Note: the PDK is modified. The flow below ran on IHP SG13G2 with a modified .lib file, in which the cells' delays, pin capacitances and power were randomly rescaled. The results are therefore not those of the original IHP SG13G2. The other PDK files (.lef, .gds, wire RC) are unchanged.

File: src/rtl/dff_stuck_monitor_pkg.sv
// ---------------------------------------------------------------------------
// dff_mon_pkg
// Shared types and helpers for the D flip-flop stuck-at monitor.
//   mon_state_e : monitor sequencing state (PRIME / CHECK / FAULT)
//   CW          : per-bit evidence counter width for the default threshold
//   ctr_width() : counter width able to hold the value THRESH
// ---------------------------------------------------------------------------
package dff_mon_pkg;

    typedef enum logic [1:0] {
        PRIME = 2'd0,   // expectation register not yet valid
        CHECK = 2'd1,   // comparing every enabled cycle
        FAULT = 2'd2    // at least one stuck flag raised, still comparing
    } mon_state_e;

    localparam int THRESH_DEFAULT = 4;
    localparam int CW             = $clog2(THRESH_DEFAULT + 1);

    // Width of a counter that must reach (and saturate at) thresh.
    // A threshold below 1 is treated as 1 so the counter is never zero-width.
    function automatic int ctr_width(input int thresh);
        int t;
        t = (thresh < 1) ? 1 : thresh;
        return $clog2(t + 1);
    endfunction

endpackage

File: src/rtl/dff_stuck_monitor_if.sv
// ---------------------------------------------------------------------------
// dff_stuck_monitor_if
// Observation/status bundle between a registered DUT and its stuck-at monitor.
//   en, dut_rst, clr : monitor controls
//   d, q             : DUT data input / data output being observed
//   mismatch         : pulse, previous compare saw q != expected
//   stuck0, stuck1   : sticky per-bit stuck-at flags
//   fault            : any stuck flag raised
//   err_count        : saturating mismatch-cycle count
// master modport drives the controls and DUT data; slave is the monitor.
// ---------------------------------------------------------------------------
interface dff_stuck_monitor_if #(
    parameter int WIDTH = 1,
    parameter int CNT_W = 8
);
    logic             en;
    logic             dut_rst;
    logic             clr;
    logic [WIDTH-1:0] d;
    logic [WIDTH-1:0] q;
    logic             mismatch;
    logic [WIDTH-1:0] stuck0;
    logic [WIDTH-1:0] stuck1;
    logic             fault;
    logic [CNT_W-1:0] err_count;

    modport master (
        output en, dut_rst, clr, d, q,
        input  mismatch, stuck0, stuck1, fault, err_count
    );

    modport slave (
        input  en, dut_rst, clr, d, q,
        output mismatch, stuck0, stuck1, fault, err_count
    );
endinterface

File: src/rtl/dff_stuck_monitor_bit_ctr.sv
// ---------------------------------------------------------------------------
// dff_stuck_bit_ctr
// Evidence tracker for one observed bit. Two saturating counters accumulate
// consecutive contradicting samples of each polarity; a sticky flag raises on
// the edge its counter reaches THRESH.
//   clk, rst   : clock, asynchronous active-high reset
//   exp        : expected value of this bit (DUT d one cycle earlier)
//   q          : observed DUT output bit
//   cmp        : a compare happens at this edge
//   clr        : synchronous clear of counters and flags (wins over cmp)
//   stuck0/1   : registered sticky flags
//   stuck0_nxt/stuck1_nxt : flag values being loaded at this edge, so the
//                top can register fault in the same cycle the flag appears
// ---------------------------------------------------------------------------
module dff_stuck_bit_ctr
    import dff_mon_pkg::*;
#(
    parameter int THRESH = 4,
    parameter int CW_P   = ctr_width(THRESH)
) (
    input  logic clk,
    input  logic rst,
    input  logic exp,
    input  logic q,
    input  logic cmp,
    input  logic clr,
    output logic stuck0,
    output logic stuck1,
    output logic stuck0_nxt,
    output logic stuck1_nxt
);
    localparam logic [CW_P-1:0] THR = CW_P'(THRESH);
    localparam logic [CW_P-1:0] ONE = CW_P'(1);

    logic [CW_P-1:0] c0_r;
    logic [CW_P-1:0] c1_r;
    logic [CW_P-1:0] c0_nxt_s;
    logic [CW_P-1:0] c1_nxt_s;
    logic            stuck0_r;
    logic            stuck1_r;
    logic            stuck0_nxt_s;
    logic            stuck1_nxt_s;

    // Counter update: a match resets only the counter of its own polarity.
    always_comb begin
        c0_nxt_s = c0_r;
        c1_nxt_s = c1_r;
        if (clr) begin
            c0_nxt_s = '0;
            c1_nxt_s = '0;
        end else if (cmp) begin
            case ({exp, q})
                2'b10: begin
                    if (c0_r != THR) c0_nxt_s = c0_r + ONE;
                    else             c0_nxt_s = c0_r;
                end
                2'b11: c0_nxt_s = '0;
                2'b01: begin
                    if (c1_r != THR) c1_nxt_s = c1_r + ONE;
                    else             c1_nxt_s = c1_r;
                end
                2'b00: c1_nxt_s = '0;
                default: begin
                    c0_nxt_s = c0_r;
                    c1_nxt_s = c1_r;
                end
            endcase
        end else begin
            c0_nxt_s = c0_r;
            c1_nxt_s = c1_r;
        end
    end

    // Sticky flags: raise when the counter arrives at THRESH, drop only on clr.
    always_comb begin
        stuck0_nxt_s = stuck0_r;
        stuck1_nxt_s = stuck1_r;
        if (clr) begin
            stuck0_nxt_s = 1'b0;
            stuck1_nxt_s = 1'b0;
        end else begin
            stuck0_nxt_s = stuck0_r | (c0_nxt_s == THR);
            stuck1_nxt_s = stuck1_r | (c1_nxt_s == THR);
        end
    end

    // Counter and flag registers.
    always_ff @(posedge clk or posedge rst) begin
        if (rst) begin
            c0_r     <= '0;
            c1_r     <= '0;
            stuck0_r <= 1'b0;
            stuck1_r <= 1'b0;
        end else begin
            c0_r     <= c0_nxt_s;
            c1_r     <= c1_nxt_s;
            stuck0_r <= stuck0_nxt_s;
            stuck1_r <= stuck1_nxt_s;
        end
    end

    assign stuck0     = stuck0_r;
    assign stuck1     = stuck1_r;
    assign stuck0_nxt = stuck0_nxt_s;
    assign stuck1_nxt = stuck1_nxt_s;

endmodule

File: src/rtl/dff_stuck_monitor.sv
// ---------------------------------------------------------------------------
// dff_stuck_monitor
// Passive checker placed at the output of a registered DUT. Captures d into an
// expectation register each enabled cycle and checks that q equals it one
// cycle later. Flags per-bit stuck-at-0/1 after THRESH consecutive
// contradicting samples and counts mismatching compare cycles.
//   clk  : DUT clock
//   rst  : asynchronous active-high reset, clears all state and outputs
//   mon  : dff_stuck_monitor_if.slave
//          inputs  en, dut_rst, clr, d[WIDTH], q[WIDTH]
//          outputs mismatch, stuck0[WIDTH], stuck1[WIDTH], fault,
//                  err_count[CNT_W]
// ---------------------------------------------------------------------------
module dff_stuck_monitor
    import dff_mon_pkg::*;
#(
    parameter int WIDTH  = 1,
    parameter int THRESH = THRESH_DEFAULT,
    parameter int CNT_W  = 8
) (
    input  logic                 clk,
    input  logic                 rst,
    dff_stuck_monitor_if.slave   mon
);
    localparam int              CTR_W   = ctr_width(THRESH);
    localparam logic [CNT_W-1:0] ERR_MAX = {CNT_W{1'b1}};
    localparam logic [CNT_W-1:0] ERR_ONE = CNT_W'(1);

    mon_state_e       state_r;
    mon_state_e       state_nxt_s;
    logic [WIDTH-1:0] exp_r;
    logic             active_s;
    logic             cmp_s;
    logic             miss_s;
    logic             any_flag_nxt_s;
    logic [WIDTH-1:0] stuck0_s;
    logic [WIDTH-1:0] stuck1_s;
    logic [WIDTH-1:0] stuck0_nxt_s;
    logic [WIDTH-1:0] stuck1_nxt_s;
    logic             mismatch_r;
    logic             fault_r;
    logic [CNT_W-1:0] err_count_r;

    // Compare qualification: only with a valid expectation, and clr discards it.
    always_comb begin
        active_s = mon.en & ~mon.dut_rst;
        cmp_s    = 1'b0;
        if (active_s && !mon.clr && (state_r != PRIME)) cmp_s = 1'b1;
        else                                            cmp_s = 1'b0;
        miss_s         = cmp_s && (mon.q != exp_r);
        any_flag_nxt_s = (|stuck0_nxt_s) | (|stuck1_nxt_s);
    end

    // Next-state logic; any pause or clear forces a re-prime.
    always_comb begin
        state_nxt_s = state_r;
        if (mon.clr || !active_s) begin
            state_nxt_s = PRIME;
        end else begin
            case (state_r)
                PRIME: state_nxt_s = CHECK;
                CHECK: begin
                    if (any_flag_nxt_s) state_nxt_s = FAULT;
                    else                state_nxt_s = CHECK;
                end
                FAULT: state_nxt_s = FAULT;
                default: state_nxt_s = PRIME;
            endcase
        end
    end

    // State register.
    always_ff @(posedge clk or posedge rst) begin
        if (rst) state_r <= PRIME;
        else     state_r <= state_nxt_s;
    end

    // Expectation register: follows d on every enabled cycle, held while paused.
    always_ff @(posedge clk or posedge rst) begin
        if (rst)           exp_r <= '0;
        else if (active_s) exp_r <= mon.d;
    end

    // Status outputs; a clr cycle never compares, so mismatch drops with it.
    always_ff @(posedge clk or posedge rst) begin
        if (rst) begin
            mismatch_r  <= 1'b0;
            fault_r     <= 1'b0;
            err_count_r <= '0;
        end else begin
            mismatch_r <= miss_s;
            fault_r    <= any_flag_nxt_s;
            if (mon.clr)                              err_count_r <= '0;
            else if (miss_s && (err_count_r != ERR_MAX)) err_count_r <= err_count_r + ERR_ONE;
        end
    end

    for (genvar i = 0; i < WIDTH; i++) begin : g_bit
        dff_stuck_bit_ctr #(
            .THRESH (THRESH),
            .CW_P   (CTR_W)
        ) u_ctr (
            .clk        (clk),
            .rst        (rst),
            .exp        (exp_r[i]),
            .q          (mon.q[i]),
            .cmp        (cmp_s),
            .clr        (mon.clr),
            .stuck0     (stuck0_s[i]),
            .stuck1     (stuck1_s[i]),
            .stuck0_nxt (stuck0_nxt_s[i]),
            .stuck1_nxt (stuck1_nxt_s[i])
        );
    end

    assign mon.mismatch  = mismatch_r;
    assign mon.stuck0    = stuck0_s;
    assign mon.stuck1    = stuck1_s;
    assign mon.fault     = fault_r;
    assign mon.err_count = err_count_r;

endmodule
File: src/flat_wrapper.sv
// flat-port wrapper written by rule: the top's interface ports become plain ports
module dff_stuck_monitor_flat import dff_mon_pkg::*;
#(
    parameter int WIDTH  = 1,
    parameter int THRESH = THRESH_DEFAULT,
    parameter int CNT_W  = 8
)
  (clk, rst, mon_en, mon_dut_rst, mon_clr, mon_d, mon_q, mon_mismatch, mon_stuck0, mon_stuck1, mon_fault, mon_err_count);
  dff_stuck_monitor_if #(.WIDTH(WIDTH), .CNT_W(CNT_W)) mon_i ();
  input  logic clk;
  input  logic rst;
  input wire logic [$bits(mon_i.en)-1:0] mon_en;
  input wire logic [$bits(mon_i.dut_rst)-1:0] mon_dut_rst;
  input wire logic [$bits(mon_i.clr)-1:0] mon_clr;
  input wire logic [$bits(mon_i.d)-1:0] mon_d;
  input wire logic [$bits(mon_i.q)-1:0] mon_q;
  output wire logic [$bits(mon_i.mismatch)-1:0] mon_mismatch;
  output wire logic [$bits(mon_i.stuck0)-1:0] mon_stuck0;
  output wire logic [$bits(mon_i.stuck1)-1:0] mon_stuck1;
  output wire logic [$bits(mon_i.fault)-1:0] mon_fault;
  output wire logic [$bits(mon_i.err_count)-1:0] mon_err_count;
  assign mon_i.en = mon_en;
  assign mon_i.dut_rst = mon_dut_rst;
  assign mon_i.clr = mon_clr;
  assign mon_i.d = mon_d;
  assign mon_i.q = mon_q;
  assign mon_mismatch = mon_i.mismatch;
  assign mon_stuck0 = mon_i.stuck0;
  assign mon_stuck1 = mon_i.stuck1;
  assign mon_fault = mon_i.fault;
  assign mon_err_count = mon_i.err_count;
  dff_stuck_monitor #(.WIDTH(WIDTH), .THRESH(THRESH), .CNT_W(CNT_W)) u_core (.clk(clk), .rst(rst), .mon(mon_i));
endmodule
File: config.mk
export PLATFORM = ihp-sg13g2
export DESIGN_NAME = dff_stuck_monitor_flat
export DESIGN_NICKNAME = d
export VERILOG_FILES = /design/src/rtl/dff_stuck_monitor_pkg.sv /design/src/rtl/dff_stuck_monitor_if.sv /design/src/rtl/dff_stuck_monitor_bit_ctr.sv /design/src/rtl/dff_stuck_monitor.sv /design/src/flat_wrapper.sv
export SDC_FILE = /design/constraint.sdc
export NUM_CORES = 1
export LEC_CHECK = 0
export ABC_CLOCK_PERIOD_IN_PS = 4200
export BUFFER_PORTS_ARGS = -buffer_cell sg13g2_buf_4
export CAP_MARGIN = 10
export CORE_MARGIN = 18
export CORE_UTILIZATION = 35
export DETAILED_ROUTE_END_ITERATION = 10
export HOLD_SLACK_MARGIN = 0.02
export LIB_FILES = /design/modified/sg13g2_stdcell_typ_1p20V_25C.lib
export PLACE_DENSITY = 0.59
export SLEW_MARGIN = 20
export SYNTH_ARGS = -nofsm -noshare
export SYNTH_HDL_FRONTEND = slang
export SYNTH_HIERARCHICAL = 1
export SYNTH_SLANG_ARGS = --single-unit
File: constraint.sdc
create_clock -name clk -period 4.2 [get_ports clk]
set_clock_uncertainty 0.1 [all_clocks]
set_input_delay 1.05 -clock clk [delete_from_list [all_inputs] [get_ports clk]]
set_output_delay 1.05 -clock clk [all_outputs]
set_load 0.02 [all_outputs]
File: ihp-sg13g2_excerpts/config.mk
# Some lines of ihp-sg13g2/config.mk
# The design's config.mk overrides what is set with ?=.
export DONT_USE_CELLS += \
sg13g2_lgcp_1 \
sg13g2_sighold \
sg13g2_slgcp_1 \
sg13g2_dfrbp_2
export CORE_MARGIN ?= 17.5
export PLACE_DENSITY ?= 0.65
export MIN_ROUTING_LAYER    ?= Metal2
export MAX_ROUTING_LAYER    ?= Metal5
File: ihp-sg13g2_excerpts/tech.lef
# Some lines of ihp-sg13g2/lef/sg13g2_tech.lef
LAYER Metal2
  TYPE ROUTING ;
  DIRECTION VERTICAL ;
  PITCH 0.48 ;
  WIDTH 0.20 ;
END Metal2
LAYER Metal3
  TYPE ROUTING ;
  DIRECTION HORIZONTAL ;
  PITCH 0.42 ;
  WIDTH 0.20 ;
END Metal3
LAYER Metal4
  TYPE ROUTING ;
  DIRECTION VERTICAL ;
  PITCH 0.48 ;
  WIDTH 0.20 ;
END Metal4
LAYER Metal5
  TYPE ROUTING ;
  DIRECTION HORIZONTAL ;
  PITCH 0.42 ;
  WIDTH 0.20 ;
END Metal5
# Some lines of ihp-sg13g2/lef/sg13g2_stdcell.lef
SITE CoreSite
  CLASS CORE ;
  SIZE 0.48 BY 3.78 ;
END CoreSite
File: ihp-sg13g2_excerpts/setRC.tcl
# Some lines of ihp-sg13g2/setRC.tcl
# kohm/um and pF/um, for estimates until the routed wires are extracted.
set_layer_rc -layer Metal2 -resistance 2.53519E-03 -capacitance 1.69121E-04
set_layer_rc -layer Metal3 -resistance 1.54329E-03 -capacitance 1.82832E-04
set_layer_rc -layer Metal4 -resistance 6.31424E-04 -capacitance 1.66454E-04
set_layer_rc -layer Metal5 -resistance 6.84051E-04 -capacitance 8.57431E-05
set_wire_rc -signal -resistance 2.07259E-03 -capacitance 1.73072E-04
set_wire_rc -clock -resistance 2.48603E-03 -capacitance 1.44812E-04
File: ihp-sg13g2_excerpts/modified/cells.lib
/* Modified .lib (not the original IHP SG13G2 values) */
/* Excerpt of the modified library that the flow read. It holds, for a selection of cell families,
   the type with the most instances after synthesis (run 1). Some cells of the worst setup path
   after layout (run 1) are included. Some of that path's arcs have their delay table, with only the
   index points near the path's slews and loads. Further tables are examples, with their first few
   index points only. Other cells, attributes and tables are omitted. */
/* /design/modified/sg13g2_stdcell_typ_1p20V_25C.lib (modified) */
library (sg13g2_stdcell_typ_1p20V_25C) {
  delay_model : table_lookup;
  capacitive_load_unit (1,pf);
  leakage_power_unit : "1pW";
  time_unit : "1ns";
  voltage_unit : "1V";
  nom_voltage : 1.2;
  power_lut_template (POWER_7x7ds1) {
    variable_1 : input_transition_time;
    variable_2 : total_output_net_capacitance;
  }
  lu_table_template (TIMING_DELAY_7x7ds1) {
    variable_1 : input_net_transition;
    variable_2 : total_output_net_capacitance;
  }
  power_lut_template (passive_POWER_7x1ds1) {
    variable_1 : input_transition_time;
  }
  cell (sg13g2_a21oi_1) {
    area : 9.072;
    cell_leakage_power : 112.187;
    pin (Y) {
      direction : "output";
      function : "!((A1*A2)+B1)";
      max_capacitance : 0.3;
      timing () {
        related_pin : "A1";
        timing_sense : negative_unate;
        timing_type : combinational;
        cell_rise (TIMING_DELAY_7x7ds1) {
          index_1 ("0.0186, 0.0966");
          index_2 ("0.001, 0.0234");
          values ( \
            "0.0886603, 0.337749", \
            "0.137304, 0.399096" \
          );
        }
      }
    }
    pin (A1) {
      direction : "input";
      capacitance : 0.00280295;
    }
    pin (A2) {
      direction : "input";
      capacitance : 0.00283603;
    }
    pin (B1) {
      direction : "input";
      capacitance : 0.00267681;
    }
  }
  cell (sg13g2_and2_1) {
    area : 9.072;
    cell_leakage_power : 107.336;
    pin (X) {
      direction : "output";
      function : "(A*B)";
      max_capacitance : 0.3;
      timing () {
        related_pin : "B";
        timing_sense : positive_unate;
        timing_type : combinational;
        cell_rise (TIMING_DELAY_7x7ds1) {
          index_1 ("0.0966, 0.174, 0.3294");
          index_2 ("0.001, 0.0234");
          values ( \
            "0.164887, 0.277691", \
            "0.199033, 0.313778", \
            "0.248288, 0.367121" \
          );
        }
      }
    }
    pin (A) {
      direction : "input";
      capacitance : 0.00274596;
    }
    pin (B) {
      direction : "input";
      capacitance : 0.00273901;
    }
  }
  cell (sg13g2_buf_4) {
    area : 14.5152;
    cell_leakage_power : 317.113;
    pin (X) {
      direction : "output";
      function : "A";
      max_capacitance : 1.2;
      timing () {
        related_pin : "A";
        timing_sense : positive_unate;
        timing_type : combinational;
        cell_rise (TIMING_DELAY_7x7ds1) {
          index_1 ("0.0186, 0.0966, 0.174");
          index_2 ("0.001, 0.0936");
          values ( \
            "0.0878697, 0.181625", \
            "0.139577, 0.234799", \
            "0.176166, 0.274454" \
          );
        }
      }
    }
    pin (A) {
      direction : "input";
      capacitance : 0.00373917;
    }
  }
  cell (sg13g2_dfrbpq_1) {
    area : 48.9888;
    cell_leakage_power : 352.256;
    pin (Q) {
      direction : "output";
      function : "IQ";
      max_capacitance : 0.3;
      timing () {
        related_pin : "CLK";
        timing_sense : non_unate;
        timing_type : rising_edge;
        cell_rise (TIMING_DELAY_7x7ds1) {
          index_1 ("0.0186, 0.0966, 0.174");
          index_2 ("0.001, 0.0234, 0.039");
          values ( \
            "0.232905, 0.330118, 0.394659", \
            "0.288886, 0.386956, 0.45167", \
            "0.327132, 0.425023, 0.48972" \
          );
        }
      }
    }
    pin (CLK) {
      direction : "input";
      capacitance : 0.00271429;
      internal_power () {
        rise_power (passive_POWER_7x1ds1) {
          index_1 ("0.0186, 0.0966");
          values ( \
            "0.00673855, 0.0065029" \
          );
        }
      }
    }
    pin (D) {
      direction : "input";
      capacitance : 0.00139123;
    }
    pin (RESET_B) {
      direction : "input";
      capacitance : 0.00498493;
    }
    ff (IQ,IQN) {
      clear : "RESET_B'";
      clocked_on : "CLK";
      next_state : "D";
    }
  }
  cell (sg13g2_inv_1) {
    area : 5.4432;
    cell_leakage_power : 69.3035;
    pin (Y) {
      direction : "output";
      function : "!(A)";
      max_capacitance : 0.3;
      timing () {
        related_pin : "A";
        timing_sense : negative_unate;
        timing_type : combinational;
        cell_rise (TIMING_DELAY_7x7ds1) {
          index_1 ("0.0186, 0.0966");
          index_2 ("0.001, 0.0234, 0.039");
          values ( \
            "0.0267341, 0.110366, 0.166578", \
            "0.0517834, 0.165593, 0.224045" \
          );
        }
      }
    }
    pin (A) {
      direction : "input";
      capacitance : 0.00217926;
    }
  }
  cell (sg13g2_mux2_1) {
    area : 18.144;
    cell_leakage_power : 278.363;
    pin (X) {
      direction : "output";
      function : "(!S*A0)+(S*A1)";
      max_capacitance : 0.3;
      timing () {
        related_pin : "A0";
        timing_sense : positive_unate;
        timing_type : combinational;
        cell_rise (TIMING_DELAY_7x7ds1) {
          index_1 ("0.0186, 0.0966");
          index_2 ("0.001, 0.0234");
          values ( \
            "0.125198, 0.23711", \
            "0.181476, 0.293915" \
          );
        }
      }
      internal_power () {
        related_pin : "S";
        rise_power (POWER_7x7ds1) {
          index_1 ("0.0186, 0.0966");
          index_2 ("0.001, 0.0234");
          values ( \
            "0.00599067, 0.00624186", \
            "0.00593038, 0.00616884" \
          );
        }
      }
    }
    pin (A0) {
      direction : "input";
      capacitance : 0.00300299;
    }
    pin (A1) {
      direction : "input";
      capacitance : 0.00311538;
    }
    pin (S) {
      direction : "input";
      capacitance : 0.00545433;
    }
  }
  cell (sg13g2_nand2_2) {
    area : 10.8864;
    pin (Y) {
      direction : "output";
      function : "!(A*B)";
      max_capacitance : 0.6;
      timing () {
        related_pin : "A";
        timing_sense : negative_unate;
        timing_type : combinational;
        cell_fall (TIMING_DELAY_7x7ds1) {
          index_1 ("0.3294, 0.6408");
          index_2 ("0.001, 0.0468");
          values ( \
            "0.0778622, 0.267665", \
            "0.101328, 0.353666" \
          );
        }
      }
    }
    pin (A) {
      direction : "input";
      capacitance : 0.00575937;
    }
    pin (B) {
      direction : "input";
      capacitance : 0.00588452;
    }
  }
  cell (sg13g2_nand2b_1) {
    area : 9.072;
    cell_leakage_power : 128.618;
    pin (Y) {
      direction : "output";
      function : "!(!A_N*B)";
      max_capacitance : 0.3;
      timing () {
        related_pin : "B";
        timing_sense : negative_unate;
        timing_type : combinational;
        cell_fall (TIMING_DELAY_7x7ds1) {
          index_1 ("0.0966, 0.174");
          index_2 ("0.001, 0.0234");
          values ( \
            "0.0623925, 0.171325", \
            "0.0769344, 0.202808" \
          );
        }
      }
    }
    pin (A_N) {
      direction : "input";
      capacitance : 0.00230945;
    }
    pin (B) {
      direction : "input";
      capacitance : 0.00311613;
    }
  }
  cell (sg13g2_nor2_1) {
    area : 7.2576;
    cell_leakage_power : 108.63;
    pin (Y) {
      direction : "output";
      function : "!(A+B)";
      max_capacitance : 0.3;
      internal_power () {
        related_pin : "B";
        rise_power (POWER_7x7ds1) {
          index_1 ("0.0186, 0.0966, 0.174");
          index_2 ("0.001, 0.0234");
          values ( \
            "0.0013741, 0.00163111", \
            "0.00132278, 0.0014753", \
            "0.00141757, 0.00146169" \
          );
        }
      }
    }
    pin (A) {
      direction : "input";
      capacitance : 0.00270621;
    }
    pin (B) {
      direction : "input";
      capacitance : 0.00259796;
    }
  }
  cell (sg13g2_nor4_2) {
    area : 21.7728;
    pin (Y) {
      direction : "output";
      function : "!(A+B+C+D)";
      max_capacitance : 0.6;
      timing () {
        related_pin : "C";
        timing_sense : negative_unate;
        timing_type : combinational;
        cell_rise (TIMING_DELAY_7x7ds1) {
          index_1 ("0.0966, 0.174");
          index_2 ("0.001, 0.0468");
          values ( \
            "0.180809, 0.616428", \
            "0.205796, 0.65456" \
          );
        }
      }
    }
    pin (A) {
      direction : "input";
      capacitance : 0.0051254;
    }
    pin (B) {
      direction : "input";
      capacitance : 0.00508827;
    }
    pin (C) {
      direction : "input";
      capacitance : 0.00504813;
    }
    pin (D) {
      direction : "input";
      capacitance : 0.00492523;
    }
  }
  cell (sg13g2_o21ai_1) {
    area : 9.072;
    cell_leakage_power : 173.497;
    pin (Y) {
      direction : "output";
      function : "!((A1+A2)*B1)";
      max_capacitance : 0.3;
      timing () {
        related_pin : "A1";
        timing_sense : negative_unate;
        timing_type : combinational;
        cell_rise (TIMING_DELAY_7x7ds1) {
          index_1 ("0.0186, 0.0966, 0.174");
          index_2 ("0.001, 0.0234, 0.039");
          values ( \
            "0.120983, 0.404765, 0.599081", \
            "0.17258, 0.463418, 0.658246", \
            "0.20613, 0.513615, 0.709156" \
          );
        }
      }
    }
    pin (A1) {
      direction : "input";
      capacitance : 0.0028321;
    }
    pin (A2) {
      direction : "input";
      capacitance : 0.0028061;
    }
    pin (B1) {
      direction : "input";
      capacitance : 0.00269609;
    }
  }
  cell (sg13g2_or2_1) {
    area : 9.072;
    pin (X) {
      direction : "output";
      function : "(A+B)";
      max_capacitance : 0.3;
      timing () {
        related_pin : "A";
        timing_sense : positive_unate;
        timing_type : combinational;
        cell_rise (TIMING_DELAY_7x7ds1) {
          index_1 ("0.0966, 0.174, 0.3294");
          index_2 ("0.001, 0.0234");
          values ( \
            "0.102883, 0.176031", \
            "0.129247, 0.20335", \
            "0.167407, 0.243596" \
          );
        }
      }
    }
    pin (A) {
      direction : "input";
      capacitance : 0.00219719;
    }
    pin (B) {
      direction : "input";
      capacitance : 0.00204444;
    }
  }
  cell (sg13g2_or4_1) {
    area : 14.5152;
    cell_leakage_power : 106.734;
    pin (X) {
      direction : "output";
      function : "(A+B+C+D)";
      max_capacitance : 0.3;
    }
    pin (A) {
      direction : "input";
      capacitance : 0.00230319;
    }
    pin (B) {
      direction : "input";
      capacitance : 0.00222246;
    }
    pin (C) {
      direction : "input";
      capacitance : 0.00219331;
    }
    pin (D) {
      direction : "input";
      capacitance : 0.00212024;
    }
  }
  cell (sg13g2_xnor2_1) {
    area : 14.5152;
    cell_leakage_power : 173.343;
    pin (Y) {
      direction : "output";
      function : "!(A^B)";
      max_capacitance : 0.3;
      timing () {
        related_pin : "A";
        timing_sense : non_unate;
        timing_type : combinational;
        cell_rise (TIMING_DELAY_7x7ds1) {
          index_1 ("0.0186, 0.0966");
          index_2 ("0.001, 0.0234");
          values ( \
            "0.0935613, 0.320634", \
            "0.140933, 0.375963" \
          );
        }
      }
    }
    pin (A) {
      direction : "input";
      capacitance : 0.00584666;
    }
    pin (B) {
      direction : "input";
      capacitance : 0.00529184;
    }
  }
}
The following results are with the modified .lib, not the original.
Yosys cells after proc, flatten, opt, wreduce, memory -nomap -nowiden:

Cells that the tools add are included.

* register bits after elaboration: 21
* input bits: 7
* output and inout port bits: 12
* word-level logic and storage cells: 55

* add/subtract/negate cells: 3
* eq/ne operators: 11
* muxes and demuxes: 16
* bitwise gates (word level): 5
* reductions and logical operators: 11

Operators with widths (count)
* $mux W3: 6
* $mux W8: 2
* $pmux W3 S2: 2
* $add A8 B1 Y8 const B: 1
* $ne A8 B8 Y1 const B: 1
* $add A3 B1 Y3 const B: 2
* $eq A2 B2 Y1 const B: 3
* $eq A3 B3 Y1 const B: 2
* $ne A3 B3 Y1 const B: 2
* $pmux W2 S3: 1
* $eq A2 B1 Y1 const B: 2
* $logic_and A1 B1 Y1: 4
* $logic_not A2 Y1: 2
* $mux W2: 2
* $reduce_bool A2 Y1: 2
* $mux W1: 3
* $or A1 B1 Y1: 3
* $logic_not A1 Y1: 2
* $and A1 B1 Y1: 1
* $logic_or A1 B1 Y1: 1
* $ne A1 B1 Y1: 1
* $not A1 Y1: 1

Longest topological paths before layout:

Gate-level depths: netlist (run 1).

* depth in word-level cells: 14
* mapped depth: 11
* gate-level depth less buffers: 11

By module:

The synthesis (run 1) kept the hierarchy.

Modules (own cells, without submodules)
* dff_stuck_monitor: instances 1, cells an instance 70, area each 1184.8 um^2
* dff_stuck_bit_ctr: instances 1, cells an instance 49, area each 791.0 um^2

Least setup slack after synthesis (run 1):

OpenSTA, ideal clock, no wires.

* path kind: in2reg
* start: input mon_en
* end: register u_core.state_r[1]
* setup time: 187 ps
* arrival time: 2684 ps
* path slack: 1229 ps
* stages: 11
* path buffers: 0
* cell sequence: nor2b_1 nand2b_1 nor2_1 nand2_2 nor4_2 nor2_1 a21oi_1 or2_1 nor2_1 a21oi_1 and2_1

* longest elaborated chain between the ends: 13
* elaborated cells on any way between the ends: 20
* those cells by class: 2 x eq/ne; 10 x mux; 4 x bitwise; 4 x reduce/logical

Ends and longest elaborated chain
* from (decl): line flat_wrapper.sv:12 `input wire logic [$bits(mon_i.en)-1:0] mon_en;`
* $and A1 B1 Y1: line dff_stuck_monitor.sv:46 `active_s = mon.en & ~mon.dut_rst;`
* $logic_and A1 B1 Y1 (2 in series): line dff_stuck_monitor.sv:48 `if (active_s && !mon.clr && (state_r != PRIME)) cmp_s = 1'b1;`
* $mux W1: line dff_stuck_monitor.sv:48
* net u_core.cmp_s: line dff_stuck_monitor.sv:33 `logic cmp_s;`
* $mux W3: line dff_stuck_monitor_bit_ctr.sv:51 `end else if (cmp) begin`
* $mux W3: line dff_stuck_monitor_bit_ctr.sv:48 `if (clr) begin`
* $eq A3 B3 Y1: line dff_stuck_monitor_bit_ctr.sv:82 `stuck0_nxt_s = stuck0_r | (c0_nxt_s == THR);`
* $or A1 B1 Y1: line dff_stuck_monitor_bit_ctr.sv:82
* $mux W1: line dff_stuck_monitor_bit_ctr.sv:78 `if (clr) begin`
* net u_core.stuck0_nxt_s: line dff_stuck_monitor.sv:38 `logic [WIDTH-1:0] stuck0_nxt_s;`
* $or A1 B1 Y1: line dff_stuck_monitor.sv:51 `any_flag_nxt_s = (|stuck0_nxt_s) | (|stuck1_nxt_s);`
* net u_core.any_flag_nxt_s: line dff_stuck_monitor.sv:35 `logic any_flag_nxt_s;`
* $mux W2: line dff_stuck_monitor.sv:63 `if (any_flag_nxt_s) state_nxt_s = FAULT;`
* $pmux W2 S3: line dff_stuck_monitor.sv:60 `case (state_r)`
* $mux W2: line dff_stuck_monitor.sv:57 `if (mon.clr || !active_s) begin`
* net u_core.state_nxt_s[1]: line dff_stuck_monitor.sv:30 `mon_state_e state_nxt_s;`
* to (signal assigned): line dff_stuck_monitor.sv:75 `else state_r <= state_nxt_s;`
* to (decl): line dff_stuck_monitor.sv:29 `mon_state_e state_r;`

The timed path passes the listed nets, and every way through them passes these cells.
A chain may end at the register's enable or synchronous reset.

Worst setup path after layout (run 1):

Same ends and word-level chain as after synthesis.

The excerpt's cells in the synthesized netlist (run 1):

Instances and area
* dfrbpq_1: count 21, area of all instances 1028.8 um^2
* nor2_1: count 20, area of all instances 145.2 um^2
* a21oi_1: count 10, area of all instances 90.7 um^2
* o21ai_1: count 7, area of all instances 63.5 um^2
* inv_1: count 7, area of all instances 38.1 um^2
* mux2_1: count 6, area of all instances 108.9 um^2
* nand2b_1: count 5, area of all instances 45.4 um^2
* nor4_2: count 1, area of all instances 21.8 um^2
* buf_4: count 1, area of all instances 14.5 um^2
* or4_1: count 1, area of all instances 14.5 um^2
* xnor2_1: count 1, area of all instances 14.5 um^2
* nand2_2: count 1, area of all instances 10.9 um^2
* and2_1: count 1, area of all instances 9.1 um^2
* or2_1: count 1, area of all instances 9.1 um^2
* types not in the excerpt (16): count 36, area of all instances 361.0 um^2
* all cells: count 119, area of all instances 1975.8 um^2

Worst setup path after layout (run 1), arc by arc:

Extracted parasitics: loads include the wires, and delays are computed at the effective capacitance, not at the whole load.

* path kind: in2reg
* arrival at the input port: 1.0500 ns

Arc by arc
* buf_4: pins A -> X, edges rise -> rise, input wire delay 0.0001 ns, input slew 0.0002 ns, fanout 2, load capacitance 0.0071 pF, arc delay 0.0818 ns
* nor2b_1: pins B_N -> Y, edges rise -> rise, input wire delay 0.0000 ns, input slew 0.0297 ns, fanout 2, load capacitance 0.0101 pF, arc delay 0.2040 ns
* nand2b_1: pins B -> Y, edges rise -> fall, input wire delay 0.0001 ns, input slew 0.1551 ns, fanout 2, load capacitance 0.0066 pF, arc delay 0.1038 ns
* nor2_1: pins A -> Y, edges fall -> rise, input wire delay 0.0000 ns, input slew 0.0655 ns, fanout 5, load capacitance 0.0248 pF, arc delay 0.3137 ns
* nand2_2: pins A -> Y, edges rise -> fall, input wire delay 0.0002 ns, input slew 0.3399 ns, fanout 6, load capacitance 0.0253 pF, arc delay 0.1802 ns
* nor4_2: pins C -> Y, edges fall -> rise, input wire delay 0.0004 ns, input slew 0.1433 ns, fanout 2, load capacitance 0.0068 pF, arc delay 0.2524 ns
* nor2_1: pins B -> Y, edges rise -> fall, input wire delay 0.0000 ns, input slew 0.2008 ns, fanout 1, load capacitance 0.0033 pF, arc delay 0.1063 ns
* a21oi_1: pins A1 -> Y, edges fall -> rise, input wire delay 0.0000 ns, input slew 0.0756 ns, fanout 2, load capacitance 0.0093 pF, arc delay 0.2202 ns
* or2_1: pins A -> X, edges rise -> rise, input wire delay 0.0002 ns, input slew 0.1958 ns, fanout 3, load capacitance 0.0111 pF, arc delay 0.1681 ns
* nor2_1: pins B -> Y, edges rise -> fall, input wire delay 0.0001 ns, input slew 0.0632 ns, fanout 1, load capacitance 0.0038 pF, arc delay 0.0665 ns
* a21oi_1: pins B1 -> Y, edges fall -> rise, input wire delay 0.0000 ns, input slew 0.0606 ns, fanout 1, load capacitance 0.0033 pF, arc delay 0.1378 ns
* and2_1: pins B -> X, edges rise -> rise, input wire delay 0.0000 ns, input slew 0.1152 ns, fanout 1, load capacitance 0.0022 pF, arc delay 0.1791 ns

* arrival time: 3.0652 ns
* data required time: 4.1644 ns
* path slack: 1.0993 ns

The following results are with the modified .lib, not the original.
==> impl_metrics.tcl, run 1 <==
set metrics [dict create \
    ctsHoldBuffers 0 \
    powerDensity_nw_per_um2 111.5 \
    synth-seq-cells 21 \
    pwr-share-clk 0.314 \
    die_h_um 111.1 \
    root_buffer "buf_4" \
    port_buffers 18 \
    drv_cap 0 \
    layout.nets 153 \
    combPwrFrac 0.047 \
    syn-num-nets 126 \
    critPathMaxFanout 6 \
    synth_area_sq_um 1976 \
    worstPathArrival_ps 3070 \
    register_area_sq_um 1029 \
    drive_above_1_share 0.2245 \
    period_share 0.7383 \
    synth_top_area_cell "dfrbpq_1" \
    status "completed" \
    irDropWorstVdd_mv 0.8827 \
    fill_cells 327 \
    place.gp.congestion 0.4738 \
    die_x_um 111.1 \
    cp_data_required_time_ps 4160 \
    dp_hpwl_um 2517 \
    rsz0062_at_grt "no" \
    switching_share 0.2107 \
    antenna_found_initial 0 \
    leakagePower_nw 186.0 \
    ant_nets 0 \
    critPathMaxStageDelay_ps 310 \
    maxSlewHeadroom 0.8444 \
    cts.path.max_buffers 2 \
    p_sw_uw 55.06 \
    synth_area_leaders "dfrbpq_1, nor2_1, mux2_1" \
    fin_total_pwr_uw 261.3 \
    p_int_uw 206.1 \
    grt_pass1_vias 884 \
    path_class "in -> reg" \
    cp_slowest_cell "nor2_1" \
    cpMostUsedCell "nor2_1" \
    drt_iter0_markers 89 \
    timing.setup.tns_ps 0 \
    drv_fanout 0 \
    top_level_ports 19 \
    antenna_cells 0 \
    die_area_sq_um 12350 \
    path_clk_slew_ps 60 \
    cts_resized 0 \
    min_path_type "reg -> reg" \
    cts_buffers 5 \
    synth_top_area_frac 0.5207 \
    setup_viol 0 \
    path_cells "buf_4 -> nor2b_1 -> nand2b_1 -> nor2_1 -> nand2_2 -> nor4_2 -> nor2_1 -> a21oi_1 -> or2_1 -> nor2_1 -> a21oi_1 -> and2_1" \
    worstMarginPinSlew_ps 390.1 \
    wl_per_cell_um 22.52 \
    syn_inst 119 \
    postCtsSetupBuffers 0 \
    clock_latency_ps 240 \
    yosysSeqAreaShare 0.5207 \
    rows 19 \
    routed_wl_um 3310 \
    worst_setup_path_end_kind "register" \
    multiInputGateArea_sq_um 880.0 \
    syn2layout_area_growth_pct 18.64 \
    viasPerCell 5.850 \
    fmax_mhz 322.5 \
    drtPass1Iterations 4 \
    start_util 0.3674 \
    h-tree-depth 2 \
    tap_cells 0 \
    synth_cell_type_count 30 \
    grt_start_max_net_pins 9 \
    num_vias 860 \
    pwr-share-seq 0.639 \
    cts_tree "done" \
    hold_violations 0 \
    synthFlopType "dfrbpq_1" \
    core_area_sq_um 5378 \
    drv_slew 0 \
    period_minus_slack_ps 3101 \
    gr-total-overflow 0 \
    start_kind "input port" \
    cts.sinks 21 \
    grt_pass1_wl_um 5414 \
    synth.avg_cell_area_sq_um 16.60 \
    drc_errors 0 \
    ys_warn_count 5 \
    grt.total_usage 0.04038 \
    fin_util 0.4359 \
]
cell usage in the layout, fill, tap and decap left out:
| cell type | Yosys | routed |
|---|---|---|
| o21ai_1 | 7 | 7 |
| nor2b_1 | 8 | 8 |
| xnor2_1 | 1 | 1 |
| or4_1 | 1 | 1 |
| nor2b_2 | 2 | 2 |
| buf_2 | 0 | 3 |
| nand2_1 | 5 | 5 |
| nor3_2 | 1 | 1 |
| mux2_1 | 6 | 6 |
| nand2b_1 | 5 | 5 |
| nand2_2 | 1 | 1 |
| a22oi_1 | 1 | 1 |
| or2_1 | 1 | 1 |
| nor2_1 | 20 | 20 |
| buf_4 | 1 | 23 |
| nor3_1 | 6 | 6 |
| inv_1 | 7 | 7 |
| nand3_1 | 1 | 1 |
| and2_1 | 1 | 1 |
| inv_2 | 1 | 1 |
| nand4_1 | 2 | 2 |
| nand3b_1 | 1 | 1 |
| nand2b_2 | 1 | 1 |
| dfrbpq_1 | 21 | 21 |
| or3_1 | 1 | 1 |
| a21o_1 | 1 | 1 |
| a221oi_1 | 1 | 1 |
| nor4_1 | 3 | 3 |
| nor4_2 | 1 | 1 |
| a21oi_1 | 10 | 10 |
| buf_1 | 1 | 4 |
per-layer routing:
| metal | part of all wire | vias to the layer above | GRT usage | routed length, um |
|---|---|---|---|---|
| Metal4 | 0.0076 | 0 | 0 | 25 |
| Metal2 | 0.56 | 368 | 0.1046 | 1853 |
| Metal3 | 0.43 | 14 | 0.06224 | 1432 |
| Metal5 | 0 | - | 0 | 0 |
| Metal1 | - | 478 | - | - |
registers in the layout, summed over array words and instances (netlist names):
signal and flops:
u_core/g_bit.u_ctr/c1_r 3, u_core/g_bit.u_ctr/stuck1 1, u_core/mon.mismatch 1, u_core/state_r 2
u_core/mon.err_count 8, u_core/exp_r 1, u_core/mon.fault 1, u_core/g_bit.u_ctr/stuck0 1
u_core/g_bit.u_ctr/c0_r 3
metrics by stage:
stage / instances / area [sq um] / setup WS, ps / hold WS [ps]
detailed placement: 139 / 2244 / 819.9 / 333.5
finish: 147 / 2344 / 1099 / 352.6
global route: 147 / 2344 / 827.3 / 381.7
CTS: 147 / 2344 / 1076 / 358.4
global placement: 139 / 2244 / 801.3 / 327.3
floorplan: 119 / 1976 / 1229 / 288.3
path summary, 6_finish.rpt:
check,start,end,slack (ps),cells past startpoint
max,mon_en,u_core/state_r[1],1100,12
min,u_core/state_r[1],u_core/state_r[0],350,1
max reg2reg,u_core/state_r[1],u_core/state_r[1],1870,10
min reg2reg,u_core/state_r[1],u_core/state_r[0],350,1
max in group asynchronous,rst,u_core/mon.fault,2440,3
min in group asynchronous,rst,u_core/mon.mismatch,1200,2
power groups by stage:
| stage | logic, mW | registers [mW] | clock network [mW] |
|---|---|---|---|
| 4_1_cts | 0.0125 | 0.167 | 0.0860 |
| 3_3_place_gp | 0.0122 | 0.170 | 0 |
| 5_1_grt | 0.0137 | 0.167 | 0.0937 |
| 2_1_floorplan | 0.00643 | 0.169 | 0 |
| 3_5_place_dp | 0.0124 | 0.170 | 0 |
| 6_report | 0.0123 | 0.167 | 0.0821 |
cells by family after synthesis:
| family | share of synthesized area |
|---|---|
| flops | 0.5207 |
| mux | 0.05510 |
| simple gates | 0.2856 |
| xor+xnor | 0.007346 |
| compound gates | 0.09732 |
| buf+inv | 0.03398 |
area by class of cell:
| type | instances | area share |
|---|---|---|
| Timing Repair Buffer | 22 | 0.1238 |
| Sequential cell | 21 | 0.4389 |
| Inverter | 8 | 0.01935 |
| Multi-Input combinational cell | 88 | 0.3754 |
| Clock buffer | 8 | 0.04257 |
synth_stat cells, drive strengths merged (2+ instances only):
cell	count
nor2	20
a21oi	10
mux2	6
o21ai	7
buf	2
nand2	6
dfrbpq	21
nand2b	6
nor4	4
nor2b	10
nand4	2
nor3	7
inv	8
critical path: cells and delay by family:
kind | cells | cell delay (ps)
and+or+nand+nor | 9 | 1570
AOI/OAI and AO/OA | 2 | 360
buffers and inverters | 1 | 80
No activity file was read; power rests on OpenSTA's default activity.
==> run 2, diff against run 1 <==
--- a/config.mk
+++ b/config.mk
@@ -5,7 +5,7 @@
 export SDC_FILE = /design/constraint.sdc
 export NUM_CORES = 1
 export LEC_CHECK = 0
-export ABC_CLOCK_PERIOD_IN_PS = 4200
+export ABC_CLOCK_PERIOD_IN_PS = 3200
 export BUFFER_PORTS_ARGS = -buffer_cell sg13g2_buf_4
 export CAP_MARGIN = 10
 export CORE_MARGIN = 18
==> constraint.sdc (replaced) <==
create_clock -name clk -period 3.2 [get_ports clk]
set_clock_uncertainty 0.1 [all_clocks]
set_input_delay 0.8 -clock clk [delete_from_list [all_inputs] [get_ports clk]]
set_output_delay 0.8 -clock clk [all_outputs]
set_load 0.02 [all_outputs]
The following results are with the modified .lib, not the original.
==> impl_metrics.tcl, run 2 (synthesis gave the netlist of run 1 again) <==
set metrics [dict create \
    status "completed" \
    rsz0062_at_grt "no" \
    layout.nets 154 \
    drv_slew 0 \
    path_clk_slew_ps 50 \
    start_util 0.3674 \
    port_buffers 18 \
    setup_viol 0 \
    min-delay-start "u_core/state_r[1]" \
    ctsHoldBuffers 0 \
    period_minus_slack_ps 2798 \
    cts.path.max_buffers 2 \
    gr-total-overflow 0 \
    rows 19 \
    cp_num_buf_inv 2 \
    dp_hpwl_um 2716 \
    leakagePower_nw 185.0 \
    cts_buffers 5 \
    worst_setup_path_end_kind "register" \
    period_share 0.8744 \
    drt_iter0_markers 41 \
    die_h_um 111.1 \
    postCtsSetupBuffers 0 \
    top_level_ports 19 \
    powerDensity_nw_per_um2 146.3 \
    worstPathArrival_ps 2770 \
    die_x_um 111.1 \
    antenna_found_initial 0 \
    grt_start_max_net_pins 9 \
    h-tree-depth 2 \
    path_class "in -> reg" \
    ant_nets 0 \
    critPathMaxStageDelay_ps 250 \
    num_vias 895 \
    mostFrequentLayoutCells "buf_4, dfrbpq_1, nor2_1" \
    grt_pass1_wl_um 5688 \
    tap_cells 0 \
    cts.sinks 21 \
    wl_per_cell_um 23.84 \
    clock_latency_ps 240 \
    maxSlewHeadroom 0.8476 \
    timing.rr.start "u_core/state_r[1]" \
    final_common_cell "buf_4" \
    hold_violations 0 \
    irDropWorstVdd_mv 0.9475 \
    timing.setup.tns_ps 0 \
    root_buffer "buf_4" \
    start_kind "input port" \
    viasPerCell 6.047 \
    cp_data_required_time_ps 3170 \
    cp_slowest_cell "nor4_2" \
    cpMostUsedCell "nor2_1" \
    cts_resized 0 \
    routed_wl_um 3529 \
    startpoint "mon_en" \
    worstMarginPinSlew_ps 382.2 \
    syn2layout_area_growth_pct 19.01 \
    largest_reg_flops 8 \
    critPathTopFamily "simple AND/OR/NAND/NOR gates" \
    fmax_mhz 357.4 \
    cts_tree "done" \
    critPathMaxFanout 6 \
    path_cells "buf_4 -> nor2b_1 -> nand2b_1 -> nor2_1 -> buf_1 -> nand2_2 -> nor4_2 -> nor2_1 -> a21oi_1 -> or2_1 -> nor2_1 -> a21oi_1 -> and2_1" \
    drv_fanout 0 \
    min_path_type "reg -> reg" \
    antenna_cells 0 \
    drtPass1Iterations 4 \
    core_area_sq_um 5378 \
    drc_errors 0 \
    place.gp.congestion 0.4736 \
    fin_total_pwr_uw 344.1 \
    fin_util 0.4372 \
    drv_cap 0 \
    die_area_sq_um 12350 \
    grt.total_usage 0.04189 \
    drive_above_1_share 0.2230 \
    grt_pass1_vias 866 \
]
run 2: cell count changes in the layout (fill, tap and decap cells not counted), sizes merged:
| cell | delta |
|---|---|
| buf | +1 |
run 2: path summary, 6_finish.rpt:
kind,slack [ps],to,depth (start not counted)
max in group asynchronous,1700,u_core/mon.err_count[1],3
min in group asynchronous,960,u_core/mon.mismatch,2
max,400,u_core/state_r[1],13
max reg2reg,930,u_core/state_r[1],11
min reg2reg,350,u_core/state_r[0],1
min,350,u_core/state_r[0],1
run 2: stage by stage:
stage / cell area, sq um / cells / setup WS, ps / hold WS [ps]
2_1_floorplan: 1976 / 119 / 478.8 / 288.3
3_3_place_gp: 2252 / 140 / 239.7 / 327.5
3_5_place_dp: 2252 / 140 / 148.5 / 336.5
4_1_cts: 2351 / 148 / 414.8 / 358.9
5_1_grt: 2351 / 148 / 150.2 / 389.9
6_report: 2351 / 148 / 402.1 / 354.1
run 2: layout make-up:
class	count	area, sq um
inverters	8	45.36
multi-input cells	88	880.0
flip-flops and latches	21	1029
fillers	333	3026
repair buffers	23	297.6
clock buffers	8	99.79
run 2: routing by layer:
layer   global-route usage  routed length, um  vias to the layer above
Metal1                   -                  -                      480
Metal2              0.1121               2038                      402
Metal3             0.06195               1466                       13
Metal4                   0                 24                        0
Metal5                   0                  0                        -
run 2: power breakdown:
part	switching [mW]	internal [mW]
logic	0.00987	0.00629
clock network	0.0612	0.0474
registers	0.00233	0.217
==> run 3, diff against run 2 <==
--- a/config.mk
+++ b/config.mk
@@ -10,6 +10,7 @@
 export CAP_MARGIN = 10
 export CORE_MARGIN = 18
 export CORE_UTILIZATION = 35
+export CTS_BUF_LIST = sg13g2_buf_4
 export DETAILED_ROUTE_END_ITERATION = 10
 export HOLD_SLACK_MARGIN = 0.02
 export LIB_FILES = /design/modified/sg13g2_stdcell_typ_1p20V_25C.lib
The following results are with the modified .lib, not the original.
==> impl_metrics.tcl, run 3 (synthesis gave the netlist of run 1 again) <==
set metrics [dict create \
    port_buffers 18 \
    routed_wl_um 3551 \
    dp_hpwl_um 2716 \
    core_area_sq_um 5378 \
    grt_pass1_wl_um 5702 \
    period_minus_slack_ps 2800 \
    final_common_cell "buf_4" \
    hold_depth 1 \
    fin_total_pwr_uw 333.8 \
    layout.nets 154 \
    cts.path.max_buffers 2 \
    hold_violations 0 \
    drv_cap 0 \
    die_h_um 111.1 \
    drive_above_1_share 0.2027 \
    leakagePower_nw 185.5 \
    grt.total_usage 0.04205 \
    ctsHoldBuffers 0 \
    tap_cells 0 \
    grt_start_max_net_pins 9 \
    drt_iter0_markers 39 \
    wl_per_cell_um 23.99 \
    root_buffer "buf_4" \
    hold_slack_ps 354.7 \
    maxSlewHeadroom 0.8476 \
    cp_data_required_time_ps 3170 \
    irDropWorstVdd_mv 0.9479 \
    worstPathArrival_ps 2770 \
    fmax_mhz 357.1 \
    rrSetupSlack_ps 930 \
    worstMarginPinSlew_ps 382.1 \
    r2r-end "u_core/state_r[1]" \
    ant_nets 0 \
    mostFrequentLayoutCells "buf_4, dfrbpq_1, nor2_1" \
    cts_buffers 5 \
    die_area_sq_um 12350 \
    period_share 0.8750 \
    postCtsSetupBuffers 0 \
    pre_cts_ws_ps 148.5 \
    r2r_cells 11 \
    path_clk_slew_ps 50 \
    clock_latency_ps 240 \
    min-delay-start "u_core/state_r[1]" \
    timing.rr.start "u_core/state_r[1]" \
    top_level_ports 19 \
    cts_tree "done" \
    critPathMaxFanout 6 \
    start_util 0.3674 \
    gr-total-overflow 0 \
    stdcell_count 148 \
    num_vias 890 \
    timing.setup.tns_ps 0 \
    drv_fanout 0 \
    antenna_found_initial 0 \
    cp_slowest_cell "nor4_2" \
    cts.sinks 21 \
    start_kind "input port" \
    path_class "in -> reg" \
    place.gp.congestion 0.4736 \
    die_x_um 111.1 \
    whs_endpoint "u_core/state_r[0]" \
    status "completed" \
    min_path_type "reg -> reg" \
    rsz0062_at_grt "no" \
    startpoint "mon_en" \
    cpMostUsedCell "nor2_1" \
    viasPerCell 6.014 \
    drc_errors 0 \
    setup_viol 0 \
    critPathTopFamily "simple AND/OR/NAND/NOR gates" \
    drv_slew 0 \
    cts_resized 0 \
    antenna_cells 0 \
    postLayoutSetupSlackWorst_ps 400.0 \
    powerDensity_nw_per_um2 142.6 \
    drtPass1Iterations 4 \
    grt_pass1_vias 876 \
    dp_cells 140 \
    syn2layout_area_growth_pct 18.46 \
    critPathMaxStageDelay_ps 250 \
    path_cells "buf_4 -> nor2b_1 -> nand2b_1 -> nor2_1 -> buf_1 -> nand2_2 -> nor4_2 -> nor2_1 -> a21oi_1 -> or2_1 -> nor2_1 -> a21oi_1 -> and2_1" \
    worst_setup_path_end_kind "register" \
    cp_num_buf_inv 2 \
    largest_reg_flops 8 \
    rows 19 \
    h-tree-depth 2 \
]
[run 3: changes by cell type in the layout (fill, tap and decap cells not counted), sizes merged]
cell  change
buf       -3
inv       +3
[run 3: stage by stage]
stage / instance area [sq um] / utilization
floorplan: 1976 / -
global placement: 2252 / 0.4187
detailed placement: 2252 / 0.4187
CTS: 2341 / 0.4352
global route: 2341 / 0.4352
finish: 2341 / 0.4352
[run 3: layout make-up]
cell class	count	area, sq um
multi-input cells	88	880.0
fillers	333	3037
repair buffers	23	297.6
flip-flops and latches	21	1029
inverters	8	45.36
clock buffers	5	72.58
clock inverters	3	16.33
[run 3: worst max-delay path by stage]
stage                     cells past startpoint  slack, ps                end
after global routing                         13        150  u_core/state_r[1]
after detailed placement                     13        150  u_core/state_r[1]
final                                        13        400  u_core/state_r[1]
after CTS                                    13        410  u_core/state_r[1]
after global placement                       13        240  u_core/state_r[1]
after floorplan                              11        480  u_core/state_r[1]
[run 3: worst register-to-register path, stage delays in order, from the launching register on]
cell and delay (ps):
dfrbpq_1 320, nor2_1 100, nor2_1 190, buf_1 200
nand2_2 120, nor4_2 250, nor2_1 110, a21oi_1 180
or2_1 150, nor2_1 60, a21oi_1 140, and2_1 180
[run 3: metal layers]
layer / global-route usage / wire (um)
Metal2: 0.1128 / 2051
Metal3: 0.06195 / 1476
Metal4: 0 / 23
Metal5: 0 / 0
[run 3: power breakdown]
part	switching [mW]	internal, mW
Sequential	0.00235	0.217
Clock	0.0597	0.0385
Combinational	0.00992	0.00629
Total	0.0720	0.262
